<file path="src/rtl/hazard_pkg.sv">
// Shared types for the scoreboard hazard unit: forward-select encodings,
// the in-flight tracker entry and a small age-to-select helper.
package hazard_pkg;

  // Forward-select encodings driven on fwd_rs_sel / fwd_rt_sel.
  typedef enum logic [1:0] {
    FWD_RF = 2'd0,
    FWD_X  = 2'd1,
    FWD_M  = 2'd2,
    FWD_WB = 2'd3
  } fwd_sel_e;

  // Widest register specifier the tracker entry can hold; narrower
  // specifiers are zero-extended into it.
  localparam int unsigned RD_MAX_W = 8;

  // One in-flight instruction between decode and register-file write.
  typedef struct packed {
    logic                valid;
    logic [RD_MAX_W-1:0] rd;
    logic                is_load;
  } trk_entry_t;

  // Entry 0 is X, entry 1 is M, anything older is WB/retire.
  function automatic fwd_sel_e age_sel(input int unsigned age);
    if (age == 0)      return FWD_X;
    else if (age == 1) return FWD_M;
    else               return FWD_WB;
  endfunction

endpackage

</file>
<file path="src/rtl/hazard_pipe_tracker.sv">
// Shift register of in-flight destination writes, one entry per pipeline
// stage between decode and register-file write. Entry 0 is the youngest.
module hazard_pipe_tracker
  import hazard_pkg::*;
#(
  parameter int unsigned REG_W     = 3,
  parameter int unsigned TRK_DEPTH = 3
) (
  input  logic                         clk,
  input  logic                         rst_n,
  input  logic                         push_valid,
  input  logic [REG_W-1:0]             push_rd,
  input  logic                         push_load,
  output trk_entry_t [TRK_DEPTH-1:0]   entries
);

  trk_entry_t [TRK_DEPTH-1:0] trk;

  // Advance every entry one stage per cycle; a non-issuing decode injects a bubble.
  always_ff @(posedge clk) begin
    if (!rst_n) begin
      trk <= '0;
    end else begin
      trk[0] <= '{valid: push_valid, rd: RD_MAX_W'(push_rd), is_load: push_load};
      for (int unsigned k = 1; k < TRK_DEPTH; k++) begin
        trk[k] <= trk[k-1];
      end
    end
  end

  assign entries = trk;

endmodule

</file>
<file path="src/rtl/scoreboard_hazard_unit.sv">
// Decode-stage hazard unit: detects RAW hazards against in-flight writes,
// chooses stall or forwarding, sequences redirect flushes and counts stalls.
module scoreboard_hazard_unit
  import hazard_pkg::*;
#(
  parameter int unsigned REG_W     = 3,
  parameter int unsigned TRK_DEPTH = 3,
  parameter int unsigned FWD_EN    = 0,
  parameter int unsigned FLUSH_LEN = 2
) (
  input  logic             clk,
  input  logic             rst_n,
  input  logic             id_valid,
  input  logic [REG_W-1:0] id_rs,
  input  logic [REG_W-1:0] id_rt,
  input  logic             id_rs_rd,
  input  logic             id_rt_rd,
  input  logic             id_wr,
  input  logic [REG_W-1:0] id_rd,
  input  logic             id_is_load,
  input  logic             ex_redirect,
  output logic             stall,
  output logic             flush,
  output logic             issue,
  output logic [1:0]       fwd_rs_sel,
  output logic [1:0]       fwd_rt_sel,
  output logic [15:0]      stall_count
);

  localparam int unsigned FCNT_W = (FLUSH_LEN > 1) ? $clog2(FLUSH_LEN) : 1;

  trk_entry_t [TRK_DEPTH-1:0] entries;
  logic [FCNT_W-1:0]          flush_cnt;
  logic                       rs_hit, rt_hit;
  logic                       rs_lduse, rt_lduse;
  fwd_sel_e                   rs_src, rt_src;
  logic                       raw_stall;

  hazard_pipe_tracker #(
    .REG_W     (REG_W),
    .TRK_DEPTH (TRK_DEPTH)
  ) u_tracker (
    .clk        (clk),
    .rst_n      (rst_n),
    .push_valid (issue & id_wr),
    .push_rd    (id_rd),
    .push_load  (id_is_load),
    .entries    (entries)
  );

  // Youngest-first scan: the first hit per source decides its forward source.
  always_comb begin
    rs_hit   = 1'b0;
    rt_hit   = 1'b0;
    rs_lduse = 1'b0;
    rt_lduse = 1'b0;
    rs_src   = FWD_RF;
    rt_src   = FWD_RF;
    for (int unsigned k = 0; k < TRK_DEPTH; k++) begin
      if (!rs_hit && id_valid && id_rs_rd && entries[k].valid &&
          entries[k].rd == RD_MAX_W'(id_rs)) begin
        rs_hit   = 1'b1;
        rs_src   = age_sel(k);
        rs_lduse = (k == 0) && entries[k].is_load;
      end
      if (!rt_hit && id_valid && id_rt_rd && entries[k].valid &&
          entries[k].rd == RD_MAX_W'(id_rt)) begin
        rt_hit   = 1'b1;
        rt_src   = age_sel(k);
        rt_lduse = (k == 0) && entries[k].is_load;
      end
    end
  end

  // Stall/flush/issue resolution; flush always wins over stall.
  always_comb begin
    if (FWD_EN != 0) raw_stall = rs_lduse | rt_lduse;
    else             raw_stall = rs_hit | rt_hit;
    flush = ex_redirect | (flush_cnt != '0);
    stall = raw_stall & ~flush;
    issue = id_valid & ~stall & ~flush;
    if (FWD_EN != 0 && !stall && !flush) begin
      fwd_rs_sel = rs_src;
      fwd_rt_sel = rt_src;
    end else begin
      fwd_rs_sel = FWD_RF;
      fwd_rt_sel = FWD_RF;
    end
  end

  // Flush sequencer: a redirect (re)loads the remaining flush cycles.
  always_ff @(posedge clk) begin
    if (!rst_n)                 flush_cnt <= '0;
    else if (ex_redirect)       flush_cnt <= FCNT_W'(FLUSH_LEN - 1);
    else if (flush_cnt != '0)   flush_cnt <= flush_cnt - 1'b1;
  end

  // Saturating stall-cycle counter.
  always_ff @(posedge clk) begin
    if (!rst_n)                            stall_count <= '0;
    else if (stall && stall_count != '1)   stall_count <= stall_count + 16'd1;
  end

endmodule

</file>
<file path="config.mk">
export PLATFORM = ihp-sg13g2
export DESIGN_NAME = scoreboard_hazard_unit
export DESIGN_NICKNAME = d
export VERILOG_FILES = /design/src/rtl/hazard_pkg.sv /design/src/rtl/hazard_pipe_tracker.sv /design/src/rtl/scoreboard_hazard_unit.sv
export SDC_FILE = /design/constraint.sdc
export NUM_CORES = 1
export LEC_CHECK = 0
export ABC_CLOCK_PERIOD_IN_PS = 1750
export BUFFER_PORTS_ARGS = -buffer_cell sg13g2_buf_1
export CAP_MARGIN = 15
export CORE_MARGIN = 35
export CORE_UTILIZATION = 35
export DETAILED_ROUTE_END_ITERATION = 8
export GPL_TIMING_DRIVEN = 0
export HOLD_SLACK_MARGIN = 0.15
export SYNTH_ARGS = -nofsm -noshare
export SYNTH_HDL_FRONTEND = slang
export SYNTH_SLANG_ARGS = --single-unit
export TNS_END_PERCENT = 10
</file>
<file path="constraint.sdc">
create_clock -name clk -period 1.75 [get_ports clk]
set_clock_uncertainty 0.15 [all_clocks]
set_input_delay 0.35 -clock clk [delete_from_list [all_inputs] [get_ports clk]]
set_output_delay 0.35 -clock clk [all_outputs]
set_load 0.01 [all_outputs]
</file>
# Yosys cells after proc, flatten, opt, wreduce, memory -nomap -nowiden
# Cells that the tools add are included.
[totals]
reg_bits = 44
latchBits = 0
mem_bits_rw = 0
mem_bits_ro = 0
input_bits = 17
output_inout_bits = 23
elab_cells = 61
memories = 0
[op_classes]
addsub = 2
n_mul = 0
div = 0
n_lt_le_gt_ge = 0
n_eq_ne = 7
n_shift = 0
n_mux = 8
n_bitwise = 8
reduce_logical = 27
[op_table]
columns = ["cell", "count"]
rows = [
  ["8-bit by 3-bit == test with 1-bit output", 6],
  ["1-bit logical AND", 23],
  ["16-bit by 1-bit adder with 16-bit output (second input constant)", 1],
  ["16-bit inequality test (second input constant)", 1],
  ["1-bit 2-to-1 mux", 8],
  ["1-bit bitwise AND", 4],
  ["1-bit zero test", 4],
  ["1-bit NOT", 2],
  ["1-bit OR", 2],
  ["1-bit subtractor (second input constant)", 1],
]

# Longest topological paths before layout
# Gate-level depths: netlist of the first run.
[depth]
ltp_word = 22
ltp_mapped = 7
depth_no_buf = 6

# Modules after synthesis
# Synthesis of the first run repeated with hierarchy kept, for this count alone.
[unflattened]
cells_unflattened = 199
area_unflattened_um2 = 3287.7
[by_module_without_submodules]
columns = ["mod", "n_inst", "cells_each", "area_each_um2", "seq_area_each_um2"]
rows = [
  ["scoreboard_hazard_unit", 1, 151, 2269.8, 832.8],
  ["hazard_pipe_tracker", 1, 48, 1017.9, 734.8],
]

# Worst setup path before layout of the first run
# OpenSTA, ideal clock, no wires.
[synth_timing]
kind = "input-to-output"
from = "in id_rt[2]"
to = "out stall"
t_arrival_ps = 942
required_ps = 1250
path_slack_ps = 308
path_stages = 6
n_path_buf = 1
path_cell_list = "xnor2_1 nand4_1 nand3_1 a22oi_1 buf_2 nor2_1"
[synth_via]
elab_chain_cells = 17
word_cells_on_any_way = 19
cone_classes = "3 x eq/ne; 3 x mux; 2 x bitwise; 11 x reduce/logical"
[synth_lines]
columns = ["element", "line_no", "rtl"]
rows = [
  ["start: declaration", "scoreboard_hazard_unit.sv:15", "input logic [REG_W-1:0] id_rt,"],
  ["8-bit by 3-bit == test with 1-bit output", "scoreboard_hazard_unit.sv:67", "entries[k].rd == RD_MAX_W'(id_rt)) begin"],
  ["1-bit logical AND", "scoreboard_hazard_unit.sv:66", "if (!rt_hit && id_valid && id_rt_rd && entries[k].valid &&"],
  ["1-bit 2-to-1 mux", "scoreboard_hazard_unit.sv:66", ""],
  ["1-bit zero test", "scoreboard_hazard_unit.sv:66", ""],
  ["1-bit logical AND (4 in a row)", "scoreboard_hazard_unit.sv:66", ""],
  ["1-bit 2-to-1 mux", "scoreboard_hazard_unit.sv:66", ""],
  ["1-bit zero test", "scoreboard_hazard_unit.sv:66", ""],
  ["1-bit logical AND (4 in a row)", "scoreboard_hazard_unit.sv:66", ""],
  ["1-bit 2-to-1 mux *", "scoreboard_hazard_unit.sv:66", ""],
  ["1-bit OR *", "scoreboard_hazard_unit.sv:78", "else raw_stall = rs_hit | rt_hit;"],
  ["1-bit bitwise AND *", "scoreboard_hazard_unit.sv:80", "stall = raw_stall & ~flush;"],
  ["end: declaration", "scoreboard_hazard_unit.sv:22", "output logic stall,"],
]
# Mark *: on every way between the ends. The rest lies on a longest branch, timed or not.

# Final worst setup path of the first run
[layout_timing]
from = "in ex_redirect"
to = "out issue"
[layout_via]
elab_chain_cells = 6
[layout_lines]
columns = ["element", "line_no", "rtl"]
rows = [
  ["start: declaration", "scoreboard_hazard_unit.sv:21", "input logic ex_redirect,"],
  ["1-bit OR *", "scoreboard_hazard_unit.sv:79", "flush = ex_redirect | (flush_cnt != '0);"],
  ["1-bit NOT *", "scoreboard_hazard_unit.sv:80, scoreboard_hazard_unit.sv:81", ""],
  ["1-bit bitwise AND", "scoreboard_hazard_unit.sv:80", ""],
  ["1-bit NOT", "scoreboard_hazard_unit.sv:81", "issue = id_valid & ~stall & ~flush;"],
  ["1-bit bitwise AND", "scoreboard_hazard_unit.sv:81", ""],
  ["1-bit bitwise AND *", "scoreboard_hazard_unit.sv:81", ""],
  ["end: declaration", "scoreboard_hazard_unit.sv:24", "output logic issue,"],
]
# Marked as above.

==> results of run 1 <==
registers in the layout, summed over array words and instances, names as in the netlist:
register	flops
stall_count	16
u_tracker.entries	12
flush_cnt	1
critical path: stages:
cell	delay, ns
dlygate4sd3_1	0.36
buf_1	0.09
nor2_2	0.08
and2_2	0.14
and2_1	0.12
buf_2	0.09
synth_stat cells (all sizes together):
cell type | instances | area share (%)
mux2 | 10 | 6.2
tielo | 1 | 0.25
and2 | 24 | 7.5
nand3 | 6 | 1.9
nor2 | 13 | 3.3
a21oi | 4 | 1.2
or2 | 1 | 0.31
buf | 10 | 2.7
or3 | 4 | 1.7
and3 | 1 | 0.43
nand2b | 1 | 0.31
nor2b | 1 | 0.43
and4 | 2 | 0.99
xnor2 | 18 | 8.9
nor4 | 4 | 2.2
nand2 | 7 | 1.9
a221oi | 2 | 0.99
nor3 | 8 | 3.2
nand4 | 8 | 3.0
or4 | 1 | 0.49
o21ai | 4 | 1.2
dfrbpq | 29 | 48
inv | 10 | 1.9
tiehi | 1 | 0.25
a22oi | 1 | 0.37
routing by layer:
metal / routed length, um / vias up / GRT usage (%) / part of all wire (%)
Metal5: 0 / - / 0 / 0
Metal4: 126 / 0 / 0 / 2.0
Metal3: 2400 / 15 / 4.83 / 39
Metal2: 3690 / 550 / 9.20 / 59
Metal1: - / 756 / - / -
layout make-up:
cell class | count | area (um^2) | share of cell area (%)
Sequential cell | 29 | 1430 | 37.8
Tie cell | 33 | 240 | 6.33
Clock inverter | 3 | 16.3 | 0.432
Clock buffer | 9 | 131 | 3.45
Inverter | 10 | 54.4 | 1.44
Buffer | 10 | 78.0 | 2.06
Timing Repair Buffer | 51 | 464 | 12.3
Multi-Input combinational cell | 120 | 1370 | 36.2
power groups by stage:
stage	clock network, uW	logic (uW)	registers (uW)
floorplan	0	44.5	920
global placement	0	66.6	921
detailed placement	0	70.4	921
CTS	368	82.0	912
global route	400	92.3	913
finish	354	82.7	913
cell families after synthesis:
kind of cell / count (synthesis) / synth area share [%]
XOR/XNOR: 18 / 8.91
AND/OR/NAND/NOR: 81 / 27.6
AO/OA/AOI/OAI: 11 / 3.83
buffers and inverters: 20 / 4.51
other: 2 / 0.495
multiplexers: 10 / 6.18
flip-flops: 29 / 48.4
worst max path at each step:
stage / startpoint / slack, ns / to
after floorplan: id_rt[2] / 0.31 / stall
after global placement: id_rs[1] / -0.1 / stall
after detailed placement: id_rt[1] / -0.26 / stall
after CTS: id_rt[2] / -0.004 / issue
after global routing: u_tracker.entries[22]$_SDFF_PN0_ / -0.08 / issue
final: ex_redirect / 0.02 / issue
through the flow:
stage	hold slack, ns	util (%)	power [uW]
global placement	0.129	43.0	987
CTS	0.152	47.6	1360
global route	0.163	47.7	1400
floorplan	0.115	-	965
finish	0.150	47.7	1350
detailed placement	0.136	43.5	992
timing repair:
item                       4_1_cts  5_1_grt
setup buffers                    3        1
setup endpoints to repair        2        2
resized for setup               15        1
hold endpoints to repair         7        0
pin swaps                        5        3
hold buffers                     7        0
==> impl_metrics.ini, run 1 <==
[cells_and_area]
diodes = 0
drive_gt1_share_pct = 13.2
area_delta_synth_final_pct = 28.9
final_cell_mix = buf_1, tiehi, dfrbpq_1
fin_nets = 281
final_cell_area_um2 = 3780
n_fill_cell = 487
final_common_cell = buf_1
final_cells = 265

[drt]
drt_iter0_markers = 71
dr_total_vias = 1321
viasPerCell = 4.98
wl_per_cell_um = 23.5
first_pass_iters = 4
wirelength_um = 6220
ant_nets = 0
drc = 0

[timing]
period_minus_slack_ns = 1.73
rsz0062_at_grt = true
final-setup-viol-count = 0
max_freq_mhz = 577
fin_setup_tns_ns = 0
hold_viol = 0
fanout_violations = 0
finalWorstSetupSlack_ns = 0.0176
timing.final.crit_share_pct = 99.0
slew_violations = 0
slew_headroom_pct = 91.8
tightestPinTransition_ns = 0.205

[setup_path]
start_kind = primary input
arrival_ns = 1.23
cp_max_fo = 4
worst_setup_path_end_kind = output port
r2r_end = stall_count[2]$_SDFFE_PN0P_
worstSetupPathType = in2out
reg2reg_depth = 9
required_ns = 1.25
ff2ff_setup_slack_ns = 0.14
crit-reg2reg-launch = u_tracker.entries[22]$_SDFF_PN0_

[logic_synthesis]
synthCells = 171
ys_types = 31
netlist_area_um2 = 2930
ys_ff_latch = 29
synth.avg_cell_area_um2 = 17.2
seq_area_frac_synth_pct = 48.4
yosysWarnings = 1

[power]
comb_power_share_pct = 6.1
p_leak_uw = 0.271
p_int_uw = 1140
powerDensity_nw_per_um2 = 357
ir_worst_vdd_uv = 2230
pwr-share-seq_pct = 67.7
swShare_pct = 15.6
p_clk_share_pct = 26.2
switchingPower_uw = 211

[hold_path]
hold_path_end = u_tracker.entries[19]$_SDFF_PN0_
hp-class = reg2reg
min_from = u_tracker.entries[9]$_SDFF_PN0_
hold_depth = 1

[placed_design]
portBuffers = 34
gp_congestion = 0.486
numPlacedInstances = 242
pre_cts_slack_ns = -0.257
hpwl_um = 5030
placed_cell_area_um2 = 3450

[floorplanning]
die_x_um = 162
start_util_pct = 37.0
io_pins = 40
nWellTaps = 0
core-area_um2 = 7930
row_count = 23
die-area_um2 = 26100
die_h_um = 162

[clocking]
worstSkewPairLatency_ns = 0.22
numCtsBuffers = 9
cts.sinks = 29
cts_tree = built
htreeDepth = 3
clk_path_buf_depth = 2
cts_root_buffer = buf_4
path_clk_slew_ns = 0.04

[outcome]
status = complete, no violations

[global_routing]
grt_pass1_vias = 1394
antenna_found_initial = 0
grt_pass1_wl_um = 9440
overflow = 0
grt_max_degree = 9
grt_use_total_pct = 3.39

[job]
cap_violations = 0
No activity file was read; power rests on OpenSTA's default activity.
==> run 2, diff against run 1 <==
- CELL_PAD_IN_SITES_DETAIL_PLACEMENT: default -> 1
- CELL_PAD_IN_SITES_GLOBAL_PLACEMENT: default -> 1
- PLACE_DENSITY_LB_ADDON: default -> 0.1
==> impl_metrics.ini, run 2 (synthesis results as in run 1) <==
[outcome]
status = complete, no violations

[cells_and_area]
fin_nets = 281
area_delta_synth_final_pct = 28.9
final_common_cell = buf_1
final_cell_mix = buf_1, tiehi, and2_1
diodes = 0
largest_reg_flops = 16
final_cells = 265
drive_gt1_share_pct = 14.0
final_util_pct = 47.7
max_flop_register = stall_count

[setup_path]
arrival_ns = 1.23
ff2ff_setup_slack_ns = 0.15
reg2reg_depth = 9
required_ns = 1.25
cp_max_fo = 4
worst_setup_path_end_kind = output port
worstSetupPathType = in2out
start_kind = primary input
crit-reg2reg-launch = u_tracker.entries[23]$_SDFF_PN0_
critPathLaunch = id_rs[2]

[timing]
fanout_violations = 0
timing.final.crit_share_pct = 99.0
rsz0062_at_grt = true
slew_violations = 0
tightestPinTransition_ns = 0.199
period_minus_slack_ns = 1.73
slew_headroom_pct = 92.1
hold_viol = 0
finalWorstSetupSlack_ns = 0.0173
max_freq_mhz = 577
final-setup-viol-count = 0

[drt]
wl_per_cell_um = 24.5
ant_nets = 0
first_pass_iters = 4
wirelength_um = 6490
drc = 0
drt_iter0_markers = 41
viasPerCell = 4.95
dr_total_vias = 1312

[power]
finalPower_uw = 1350
powerDensity_nw_per_um2 = 358
ir_worst_vdd_uv = 3440
p_leak_uw = 0.253

[placed_design]
gp_congestion = 0.494
pre_cts_slack_ns = -0.236
portBuffers = 34
hpwl_um = 5200
numPlacedInstances = 242

[floorplanning]
die-area_um2 = 26100
io_pins = 40
core-area_um2 = 7930
die_x_um = 162
nWellTaps = 0
start_util_pct = 37.0
die_h_um = 162
row_count = 23

[global_routing]
overflow = 0
metal2_usage_pct = 8.15
grt.busiest_layer = Metal2
grt_pass1_vias = 1456
grt_use_total_pct = 3.45
antenna_found_initial = 0
grtUsagemetal4_pct = 0
grt_pass1_wl_um = 9850
grtUsagemetal3_pct = 5.88
grt_max_degree = 9

[clocking]
clk_path_buf_depth = 2
worstSkewPairLatency_ns = 0.22
numCtsBuffers = 9
cts_root_buffer = buf_4
path_clk_slew_ns = 0.04
cts_tree = built
cts.sinks = 29
htreeDepth = 3

[hold_path]
min_from = u_tracker.entries[13]$_SDFF_PN0_
hp-class = reg2reg
hold_depth = 1

[job]
cap_violations = 0
## run 2: repair_timing
action	4_1_cts	5_1_grt
setup buffers	2	4
hold buffers	4	1
hold endpoints to repair	4	1
resized for setup	9	10
pin swaps	6	11
endpoints found under the setup margin	2	2
gates cloned	0	0
## run 2: final timing paths
check                                     endpoint
setup reg to reg       stall_count[4]$_SDFFE_PN0P_
hold reg to reg   u_tracker.entries[23]$_SDFF_PN0_
setup / recovery                             stall
hold / removal    u_tracker.entries[23]$_SDFF_PN0_
## run 2: layout make-up
cell class	count	area, um^2
repair buffers	51	459
tie cells	33	240
flip-flops and latches	29	1430
clock inverters	3	16.3
multi-input cells	120	1370
plain buffers	10	78.0
clock buffers	9	131
inverters	10	54.4
fillers	556	4150
## run 2: metal layers
metal   wire, um  vias to the layer above
Metal1         -                      751
Metal5         0                        -
Metal4         6                        0
Metal2      3460                      555
Metal3      3020                        6
## run 2: worst max-delay path, cell delays in order
cell and delay, ns:
buf_2 0.08, xnor2_1 0.10, nand4_1 0.15, nand3_1 0.08
a22oi_1 0.09, buf_2 0.11, buf_8 0.08, nor2_2 0.09
buf_8 0.10
## run 2: where the power goes
part	total (uW)	switching, uW	internal [uW]
logic	81.9	45.1	36.8
registers	915	5.85	909
clock network	358	165	193
total	1350	216	1140
## run 2: stage by stage
stage                     TNS, ns  cell area (um^2)  hold slack (ns)
after floorplan                 0              3160            0.115
after global placement     -0.131              3410            0.143
after detailed placement    -1.18              3450            0.143
after CTS                       0              3710            0.150
after global routing      -0.0918              3780            0.155
final                           0              3780            0.143
==> run 3, diff against run 2 <==
- SYNTH_HIERARCHICAL: default -> 1
==> impl_metrics.ini, run 3 <==
[cells_and_area]
final_util_pct = 47.0
area_delta_synth_final_pct = 28.7
final_cell_mix = buf_1, tiehi, dfrbpq_1
fin_nets = 316
final_common_cell = buf_1
max_flop_register = stall_count
drive_gt1_share_pct = 7.33
final_cell_area_um2 = 4010
diodes = 0
largest_reg_flops = 16

[global_routing]
grt_use_total_pct = 3.58
grt_pass1_wl_um = 10100
grt_max_degree = 9
overflow = 0
grt.busiest_layer = Metal2
metal2_usage_pct = 8.60
grtUsagemetal3_pct = 5.97
antenna_found_initial = 0
grt_pass1_vias = 1545
grtUsagemetal4_pct = 0

[setup_path]
arrival_ns = 1.17
worstSetupPathType = in2out
crit_slowest_cell = nand4_1
slowest_delay_ns = 0.16
required_ns = 1.25
worst_setup_path_end_kind = output port
start_kind = primary input
cp_max_fo = 4
ff2ff_setup_slack_ns = 0.11
path_cells = buf_1 -> xnor2_1 -> nand4_1 -> a21oi_1 -> or3_1 -> and2_1 -> buf_2

[placed_design]
pre_cts_slack_ns = -0.113
gp_congestion = 0.500
hpwl_um = 5600
portBuffers = 34
placed_cell_area_um2 = 3720

[timing]
fin_setup_tns_ns = 0
fanout_violations = 0
timing.final.crit_share_pct = 95.3
tightestPinTransition_ns = 0.192
max_freq_mhz = 600
slew_violations = 0
hold_viol = 0
final-setup-viol-count = 0
period_minus_slack_ns = 1.67
slew_headroom_pct = 92.4
finalWorstSetupSlack_ns = 0.0820

[clocking]
cts.sinks = 29
numCtsBuffers = 9
htreeDepth = 3
cts_root_buffer = buf_4
cts_tree = built
clk_path_buf_depth = 2
worstSkewPairLatency_ns = 0.22
path_clk_slew_ns = 0.03

[floorplanning]
start_util_pct = 36.5
io_pins = 40
die-area_um2 = 27000
row_count = 24
die_x_um = 164
die_h_um = 164
nWellTaps = 0
core-area_um2 = 8530

[drt]
ant_nets = 0
wirelength_um = 6800
first_pass_iters = 4
dr_total_vias = 1451
drc = 0
viasPerCell = 4.84
drt_iter0_markers = 70
wl_per_cell_um = 22.7

[logic_synthesis]
synthCells = 193
synth.avg_cell_area_um2 = 16.1
netlist_area_um2 = 3110
yosysWarnings = 4

[job]
cap_violations = 0

[outcome]
status = complete, no violations

[power]
ir_worst_vdd_uv = 7230
pwr-share-seq_pct = 67.3
comb_power_share_pct = 6.4
switchingPower_uw = 215
swShare_pct = 15.8
p_clk_share_pct = 26.3
powerDensity_nw_per_um2 = 338
p_leak_uw = 0.273
p_int_uw = 1140

[hold_path]
hp-class = reg2reg
-- run 3: worst paths after layout --
check,from,end,cells past startpoint
worst max-delay path,id_rt[0],stall,7
worst min-delay path,u_tracker/entries[12]$_SDFF_PN0_,u_tracker/entries[22]$_SDFF_PN0_,1
worst max register to register,u_tracker/entries[3]$_SDFF_PN0_,stall_count[0]$_SDFFE_PN0P_,10
worst min register to register,u_tracker/entries[12]$_SDFF_PN0_,u_tracker/entries[22]$_SDFF_PN0_,1
-- run 3: through the flow --
stage | power, uW | instances | hold WS, ns
finish | 1360 | 300 | 0.162
global route | 1410 | 300 | 0.173
floorplan | 972 | 237 | 0.107
detailed placement | 999 | 276 | 0.127
CTS | 1370 | 294 | 0.167
global placement | 996 | 271 | 0.128
-- run 3: cell type report --
| type | instances | area (um^2) |
|---|---|---|
| buffer | 26 | 232 |
| clock buffer | 9 | 131 |
| clock inverter | 3 | 16.3 |
| fill | 608 | 4530 |
| inverter | 5 | 27.2 |
| multi-input combinational | 129 | 1400 |
| sequential | 29 | 1420 |
| tie | 48 | 348 |
| timing repair buffer | 51 | 426 |
-- run 3: timing repair --
action | CTS | global route
gates resized for setup | 0 | 2
endpoints found under the hold margin | 6 | 0
setup buffers | 0 | 6
hold buffers | 6 | 0
setup endpoints to repair | 0 | 2
-- run 3: layer usage --
layer / wire, um / part of all wire (%)
Metal3: 3190 / 47
Metal2: 3610 / 53
Metal5: 0 / 0
Metal4: 10 / 0.15
-- run 3: critical path: cells and delay by family --
kind	cells	cell delay [ns]
XOR/XNOR	1	0.11
AND/OR/NAND/NOR	3	0.41
AO/OA/AOI/OAI	1	0.10
buffers and inverters	2	0.19
-- run 3: power by group through the flow --
stage,logic [uW],registers (uW),clock network [uW]
after floorplan,51.8,920,0
after global placement,74.8,921,0
after detailed placement,77.5,921,0
after CTS,83.8,911,371
after global routing,98.3,911,404
final,86.8,912,357
